==> config.mk <==
export PLATFORM = asap7
export DESIGN_NAME = edf_deq_sched
export DESIGN_NICKNAME = d
export VERILOG_FILES = /design/src/rtl/edf_deq_sched.sv
export SDC_FILE = /design/constraint.sdc
export NUM_CORES = 1
export LEC_CHECK = 0
export BUFFER_PORTS_ARGS = -buffer_cell BUFx2_ASAP7_75t_R
export CAP_MARGIN = 25
export CORE_UTILIZATION = 53
export CORNER = BC
export CTS_BUF_LIST = BUFx8_ASAP7_75t_R
export DETAILED_ROUTE_END_ITERATION = 12
export PLACE_DENSITY = 0.8
export SLEW_MARGIN = 0
export SYNTH_ARGS = -nofsm -noshare
export SYNTH_HDL_FRONTEND = slang
export SYNTH_SLANG_ARGS = --single-unit
export TNS_END_PERCENT = 1
==> constraint.sdc <==
# times in ps, capacitances in fF
create_clock -name clk -period 240 [get_ports clk]
set_input_delay 0 -clock clk [delete_from_list [all_inputs] [get_ports clk]]
set_output_delay 0 -clock clk [all_outputs]
set_load 0.5 [all_outputs]
==> src/rtl/edf_deq_sched.sv <==
// EDF dequeue scheduler: pops the prio_fifo head, checks its absolute deadline against a
// free-running time base and forwards it downstream. Optional: EDF_DROP_EXPIRED_EN drops/counts expired entries.
module edf_deq_sched #(
  parameter int DW       = 16,
  parameter int TICK_DIV = 10,
  parameter int FIFO_LAT = 2
) (
  input  logic          clk,
  input  logic          rst,
  input  logic          fifo_valid,
  input  logic [DW-1:0] fifo_dout,
  output logic          fifo_re,
  output logic          out_valid,
  output logic [DW-1:0] out_data,
  output logic          out_late,
  input  logic          out_ready,
  output logic [DW-1:0] now,
  output logic [15:0]   drop_cnt,
  output logic [2:0]    dbg_state
);
  // Output handshake: a transfer happens on a rising edge where out_valid && out_ready;
  // out_valid/out_data/out_late stay stable until then, and out_ready alone does nothing.
  localparam int DIVW = (TICK_DIV > 1) ? $clog2(TICK_DIV) : 1;
  localparam int WW   = (FIFO_LAT > 1) ? $clog2(FIFO_LAT) : 1;
  localparam logic [DIVW-1:0] DIV_LAST  = DIVW'(TICK_DIV - 1);
  localparam logic [WW-1:0]   WAIT_LAST = WW'(FIFO_LAT - 1);

  typedef enum logic [2:0] {
    S_IDLE  = 3'd0,
    S_POP   = 3'd1,
    S_WAIT  = 3'd2,
    S_CHECK = 3'd3,
    S_SEND  = 3'd4
  } state_t;

  state_t          state_q;
  logic [DIVW-1:0] div_q, div_d;
  logic [DW-1:0]   now_q, now_d;
  logic [DW-1:0]   diff;
  logic            late_now;
  logic [DW-1:0]   hold_q;
  logic            late_q;
  logic [WW-1:0]   wait_q;
  logic            fifo_re_q;
  logic            out_valid_q;
  logic [DW-1:0]   out_data_q;
  logic            out_late_q;
`ifdef EDF_DROP_EXPIRED_EN
  logic [15:0]     drop_q;
`endif

  always_comb begin
    div_d = div_q + DIVW'(1);
    now_d = now_q;
    if (div_q == DIV_LAST) begin
      div_d = '0;
      now_d = now_q + DW'(1);
    end
  end

  always_ff @(posedge clk) begin
    if (rst) begin
      div_q <= '0;
      now_q <= '0;
    end else begin
      div_q <= div_d;
      now_q <= now_d;
    end
  end

  // Wrap-safe: the head is late when (now - head) is strictly positive as a signed DW-bit value.
  assign diff     = now_q - fifo_dout;
  assign late_now = !diff[DW-1] && (diff != '0);

  always_ff @(posedge clk) begin
    if (rst) begin
      state_q     <= S_IDLE;
      hold_q      <= '0;
      late_q      <= 1'b0;
      wait_q      <= '0;
      fifo_re_q   <= 1'b0;
      out_valid_q <= 1'b0;
      out_data_q  <= '0;
      out_late_q  <= 1'b0;
`ifdef EDF_DROP_EXPIRED_EN
      drop_q      <= '0;
`endif
    end else begin
      unique case (state_q)
        S_IDLE: begin
          if (fifo_valid && !out_valid_q) begin
            fifo_re_q <= 1'b1;
            state_q   <= S_POP;
          end
        end
        S_POP: begin
          fifo_re_q <= 1'b0;
          hold_q    <= fifo_dout;
          late_q    <= late_now;
          wait_q    <= '0;
          state_q   <= S_WAIT;
        end
        S_WAIT: begin
          // Sit out the FIFO's head-update latency so fifo_valid is never resampled stale.
          if (wait_q == WAIT_LAST) state_q <= S_CHECK;
          else wait_q <= wait_q + WW'(1);
        end
        S_CHECK: begin
`ifdef EDF_DROP_EXPIRED_EN
          if (late_q) begin
            if (drop_q != 16'hFFFF) drop_q <= drop_q + 16'd1;
            state_q <= S_IDLE;
          end else begin
            out_valid_q <= 1'b1;
            out_data_q  <= hold_q;
            out_late_q  <= 1'b0;
            state_q     <= S_SEND;
          end
`else
          out_valid_q <= 1'b1;
          out_data_q  <= hold_q;
          out_late_q  <= late_q;
          state_q     <= S_SEND;
`endif
        end
        S_SEND: begin
          if (out_ready) begin
            out_valid_q <= 1'b0;
            state_q     <= S_IDLE;
          end
        end
        default: state_q <= S_IDLE;
      endcase
    end
  end

  assign fifo_re   = fifo_re_q;
  assign out_valid = out_valid_q;
  assign out_data  = out_data_q;
  assign out_late  = out_late_q;
  assign now       = now_q;
  assign dbg_state = state_q;
`ifdef EDF_DROP_EXPIRED_EN
  assign drop_cnt  = drop_q;
`else
  assign drop_cnt  = 16'd0;
`endif

endmodule

==> flow_summary.ini, run 1 <==
[run_status]
status = complete, no violations

[clock_tree]
cts-root-buf = BUFx8
clockBufferDepth = 2
cts.sinks = 60
cts_made_buffers = 9
clkLatencyLatePin_ps = 40
h-tree-depth = 3
path_clk_slew_ps = 12
cts_tree = done

[synthesis]
yosysTopAreaCell = DFFHQNx1
synth-main-ff-cell = DFFHQNx1
avgSynthCellArea_sq_um = 0.127
ys_seq_elements = 60
yosysTopAreaCellShare_pct = 32.6
synth_cell_types = 42
ys_async_sr_fraction_pct = 0
synth_cells = 423
synth-seq-area-share_pct = 32.6
yosysWarnings = 1
synth_area_leaders = DFFHQNx1 33%, XNOR2x2 5.7%, BUFx2 5.3%
synth_area_sq_um = 53.7

[detailed_routing]
post-route-drc-count = 0
drt-total-wl_um = 990
avgViaCountPerCell = 6.45
dr.pass1.iters = 4
drt-wirelength-per-cell_um = 1.62
drtIter0Drc = 84
ant_nets = 0
num_vias = 3932

[setup_path]
crit_arrival_ps = 273
cp-end-kind = register
r2r_slack_ps = 4
critPathLaunchType = register
required_ps = 277
worstPathMaxFanout = 4
worstSetupPathType = reg -> reg

[final_layout]
num_antenna_cells = 0
n_fill_cell = 489
nets = 553
area_growth_syn_to_layout_pct = 21.4
drive_gt1_share_pct = 48.1
ff_latch_area_sq_um = 17.5
fin_util_pct = 67.2
multi_input_area_sq_um = 30.0
fin_cells = 610

[timing]
min_period_ps = 236
timing.fmax_mhz = 4240
fin_crit_sh_pct = 98.2
worst_slack_ps = 4.35
slew_headroom_pct = 73.3
finClkSkew_ps = 2.30
setup_violations = 0
drv_slew = 0
rsz0062_at_grt = true
worst_pin_slew_ps = 85.5
hold_viol_final = 0

[job]
cap_violations = 0

[grt]
grt_start_max_net_pins = 36
grt_pass1_vias = 3760
grt_usage_pct = 8.41
grt_pass1_wl_um = 1630
grt-ovfl-total = 0

[floorplan]
fp.coreArea_sq_um = 97.1
die_h_um = 12.1
die_w_um = 12.1
start_util_pct = 55.3
std_cell_rows = 36
ioPinCount = 74
die-area_sq_um = 146

[place]
routabilityCongestion = 0.580
pre_cts_ws_ps = -0.867
hpwl_um = 736
placed_cells = 553
io_buffer_count = 57

[power]
power_per_cell_area_nw_per_um2 = 15100
power_w = 0.000985
power_leakage_nw = 44.2
ir_drop_mv = 6.39

[worst_hold_path]
hp-class = in -> reg
-- cell usage in the layout, fill, tap and decap left out, types with 5 or more instances in the layout --
master,Yosys,routed
AND2x2,18,18
AND3x1,17,17
AND4x1,5,5
AO211x2,6,6
AO21x1,9,9
AO221x1,5,5
AO22x1,18,18
AOI21x1,5,5
BUFx2,39,96
BUFx3,5,32
BUFx8,0,9
DFFHQNx1,60,59
INVx1,64,64
MAJx2,6,6
NAND2x1,27,27
NOR2x1,9,9
OA211x2,22,22
OA21x2,9,9
OAI21x1,13,13
OR2x2,7,7
OR3x1,10,10
OR5x1,5,5
TIELOx1,1,16
XNOR2x2,19,19
XOR2x2,12,12
-- state kept, by name, summed over array words and instances (netlist names) --
name and count:
wait_q 1, out_valid 1, out_late 1, div_q 4
dbg_state 3, out_data 16, hold_q 16, late_q 1
fifo_re 1, now 16
-- layout make-up --
class	instances	area share, %
tap	72	3.22
timing repair buffer	129	15.2
sequential	60	26.9
clock buffer	9	2.41
multi-input combinational	253	45.9
tie	16	1.07
inverter	64	4.29
clock inverter	7	0.961
-- report_power, final --
| part | leakage [nW] | switching, W | internal, W |
|---|---|---|---|
| Sequential | 9.89 | 0.0000180 | 0.000425 |
| Combinational | 32.5 | 0.0000862 | 0.0000967 |
| Clock | 1.84 | 0.000171 | 0.000188 |
-- path summary, 6_finish.rpt --
path,start,to,cells past startpoint
setup / recovery,now[5],late_q,7
hold / removal,fifo_valid,dbg_state[0],4
setup reg to reg,now[5],late_q,7
hold reg to reg,hold_q[5],hold_q[5],2
-- cells in the mapped netlist, drive strengths merged, types with 2 or more instances --
library cell	count
AO22	18
DFFHQN	60
XNOR2	20
AO32	2
INV	64
AOI21	5
OAI22	4
BUF	45
AND4	5
OR2	7
OR4	6
OA21	9
AO221	5
OR3	13
OA211	22
OA31	3
NOR2	9
XOR2	12
OAI21	13
AND2	18
MAJ	6
NAND2	28
AND3	18
OA22	2
AOI211	3
AO21	9
OR5	5
AO211	6
-- worst max-delay path, cell delays in order (launching register included) --
cell and delay [ps]:
DFFHQNx2 48, XNOR2x2 32, OA211x2 28, AO211x2 19, AO221x1 21, OR5x1 33, OR5x1 34, OA31x2 17
-- layer usage --
layer / part of all wire, % / wire (um) / GRT usage, % / vias up
M3: 47 / 467 / 16.3 / 244
M4: 11 / 108 / 3.07 / 59
M2: 37 / 370 / 18.4 / 2005
M1: - / - / - / 1624
M7: 0 / 0 / 0 / -
M6: 0 / 0 / 0 / 0
M5: 4.3 / 43 / 3.45 / 0
-- stage by stage --
stage	TNS, ps	hold WS [ps]	instance area, sq um
5_1_grt	-0.868	0.615	65.2
3_5_place_dp	-0.867	13.2	59.9
6_report	0	0.969	65.2
3_3_place_gp	0	12.4	59.9
2_1_floorplan	-20.0	-5.27	54.4
4_1_cts	0	0.0249	65.0
-- cells by family (layout without fill, tap and decap cells) --
group | count (synthesis) | count (layout) | synth area share (%)
adders and majority gates | 6 | 6 | 1.47
DFF | 60 | 60 | 32.6
buffers and inverters | 109 | 209 | 11.6
and+or+nand+nor | 111 | 111 | 19.2
other | 1 | 16 | 0.0814
xor gates and xnor gates | 32 | 32 | 9.58
AOI/OAI and AO/OA | 104 | 104 | 25.5
-- timing repair --
item	CTS	global route
setup buffers	0	2
endpoints found under the hold margin	21	0
resized for setup	0	2
setup endpoints to repair	0	1
hold buffers	39	0
Power figures use the tool's default switching activity.
==> run 2, diff against run 1 <==
--- a/config.mk
+++ b/config.mk
@@ -7,11 +7,14 @@
 export LEC_CHECK = 0
 export BUFFER_PORTS_ARGS = -buffer_cell BUFx2_ASAP7_75t_R
 export CAP_MARGIN = 25
-export CORE_UTILIZATION = 53
+export CELL_PAD_IN_SITES_DETAIL_PLACEMENT = 1
+export CELL_PAD_IN_SITES_GLOBAL_PLACEMENT = 2
+export CORE_MARGIN = 1.5
+export CORE_UTILIZATION = 34
 export CORNER = BC
 export CTS_BUF_LIST = BUFx8_ASAP7_75t_R
 export DETAILED_ROUTE_END_ITERATION = 12
-export PLACE_DENSITY = 0.8
+export PLACE_DENSITY_LB_ADDON = 0.1
 export SLEW_MARGIN = 0
 export SYNTH_ARGS = -nofsm -noshare
 export SYNTH_HDL_FRONTEND = slang
==> flow_summary.ini, run 2 (synthesis results as in run 1) <==
[floorplan]
std_cell_rows = 46
die-area_sq_um = 242
ioPinCount = 74
die_h_um = 15.6
fp.coreArea_sq_um = 156
start_util_pct = 34.5
die_w_um = 15.6

[timing]
fin_crit_sh_pct = 99.2
rsz0062_at_grt = true
drv_slew = 0
finClkSkew_ps = 2.52
min_period_ps = 238
setup_violations = 0
timing.fmax_mhz = 4200
worst_slack_ps = 1.91
slew_headroom_pct = 71.9
hold_viol_final = 0
worst_pin_slew_ps = 90.0

[setup_path]
worstSetupPathType = reg -> reg
required_ps = 277
worstPathMaxFanout = 4
critPathLaunchType = register
cp-end-kind = register
crit_arrival_ps = 275

[worst_hold_path]
hp-class = in -> reg

[clock_tree]
cts-root-buf = BUFx8
path_clk_slew_ps = 11
h-tree-depth = 3
clkLatencyLatePin_ps = 40
cts_made_buffers = 9
cts.sinks = 60
cts_tree = done
cts_resized = 0
clockBufferDepth = 2
cts_setup_buffers = 0

[final_layout]
area_growth_syn_to_layout_pct = 22.7
final_cell_mix = 96 x BUFx2, 65 x INVx1, 60 x DFFHQNx1
num_antenna_cells = 0
final_common_cell = BUFx2
fin_util_pct = 42.4
drive_gt1_share_pct = 47.9
nets = 554

[job]
cap_violations = 0

[grt]
grt_usage_pct = 5.90
grt_start_max_net_pins = 36
grt_pass1_wl_um = 1870
grt_pass1_vias = 3926
grt-ovfl-total = 0

[power]
ir_drop_mv = 4.54
power_per_cell_area_nw_per_um2 = 15000
power_leakage_nw = 44.3

[place]
io_buffer_count = 57
routabilityCongestion = 0.532
hpwl_um = 892
pre_cts_ws_ps = -1.07

[detailed_routing]
avgViaCountPerCell = 6.07
post-route-drc-count = 0
drtIter0Drc = 85
num_vias = 3830
dr.pass1.iters = 3
drt-wirelength-per-cell_um = 1.78
ant_nets = 0
drt-total-wl_um = 1130

[run_status]
status = complete, no violations
-- run 2: path summary, 6_finish.rpt --
check / start / endpoint / slack (ps) / cells past startpoint
hold reg to reg: hold_q[13] / hold_q[13] / 43 / 2
setup reg to reg: now[2] / late_q / 2 / 7
setup / recovery: now[2] / late_q / 2 / 7
hold / removal: fifo_dout[1] / hold_q[1] / 3 / 4
-- run 2: cell type report --
cell class                      count  area, sq um
Inverter                           64         2.80
Clock inverter                      5        0.321
Tap cell                           92         2.68
Fill cell                        1039         89.7
Tie cell                           16        0.700
Timing Repair Buffer              130         10.0
Sequential cell                    60         17.5
Clock buffer                       11         1.92
Multi-Input combinational cell    253         30.0
-- run 2: what timing repair did --
action                                  in CTS  in global routing
endpoints found under the setup margin       0                  1
endpoints found under the hold margin       21                  0
hold buffers                                39                  0
-- run 2: routing by layer --
layer | track usage (%) | wire length [um] | vias up
M4 | 2.21 | 64 | 54
M3 | 11.2 | 510 | 137
M1 | - | - | 1626
M2 | 13.4 | 509 | 2013
M6 | 0 | 0 | 0
M7 | 0 | 0 | -
M5 | 1.88 | 40 | 0
-- run 2: per-stage QoR --
stage	instance area (sq um)	cells	hold WS, ps	TNS (ps)	power [W]
2_1_floorplan	54.4	438	-5.27	-20.0	0.000591
3_3_place_gp	60.8	576	12.7	0	0.000625
3_5_place_dp	60.8	576	12.7	-1.07	0.000626
4_1_cts	65.9	631	0.998	0	0.00100
5_1_grt	65.9	631	1.58	-1.74	0.00103
6_report	65.9	631	2.64	0	0.000990
-- run 2: report_power, final --
group          internal, W  switching, W  total (W)
sequential        0.000426     0.0000174   0.000443
combinational    0.0000972     0.0000864   0.000184
clock             0.000214      0.000149   0.000363
-- run 2: critical path, stage by stage, from the launching register on --
cell and delay, ps:
DFFHQNx1 46, XNOR2x2 29, OR4x1 33, OR3x1 22
AO221x1 19, OR5x1 32, OR5x1 35, OA31x2 18
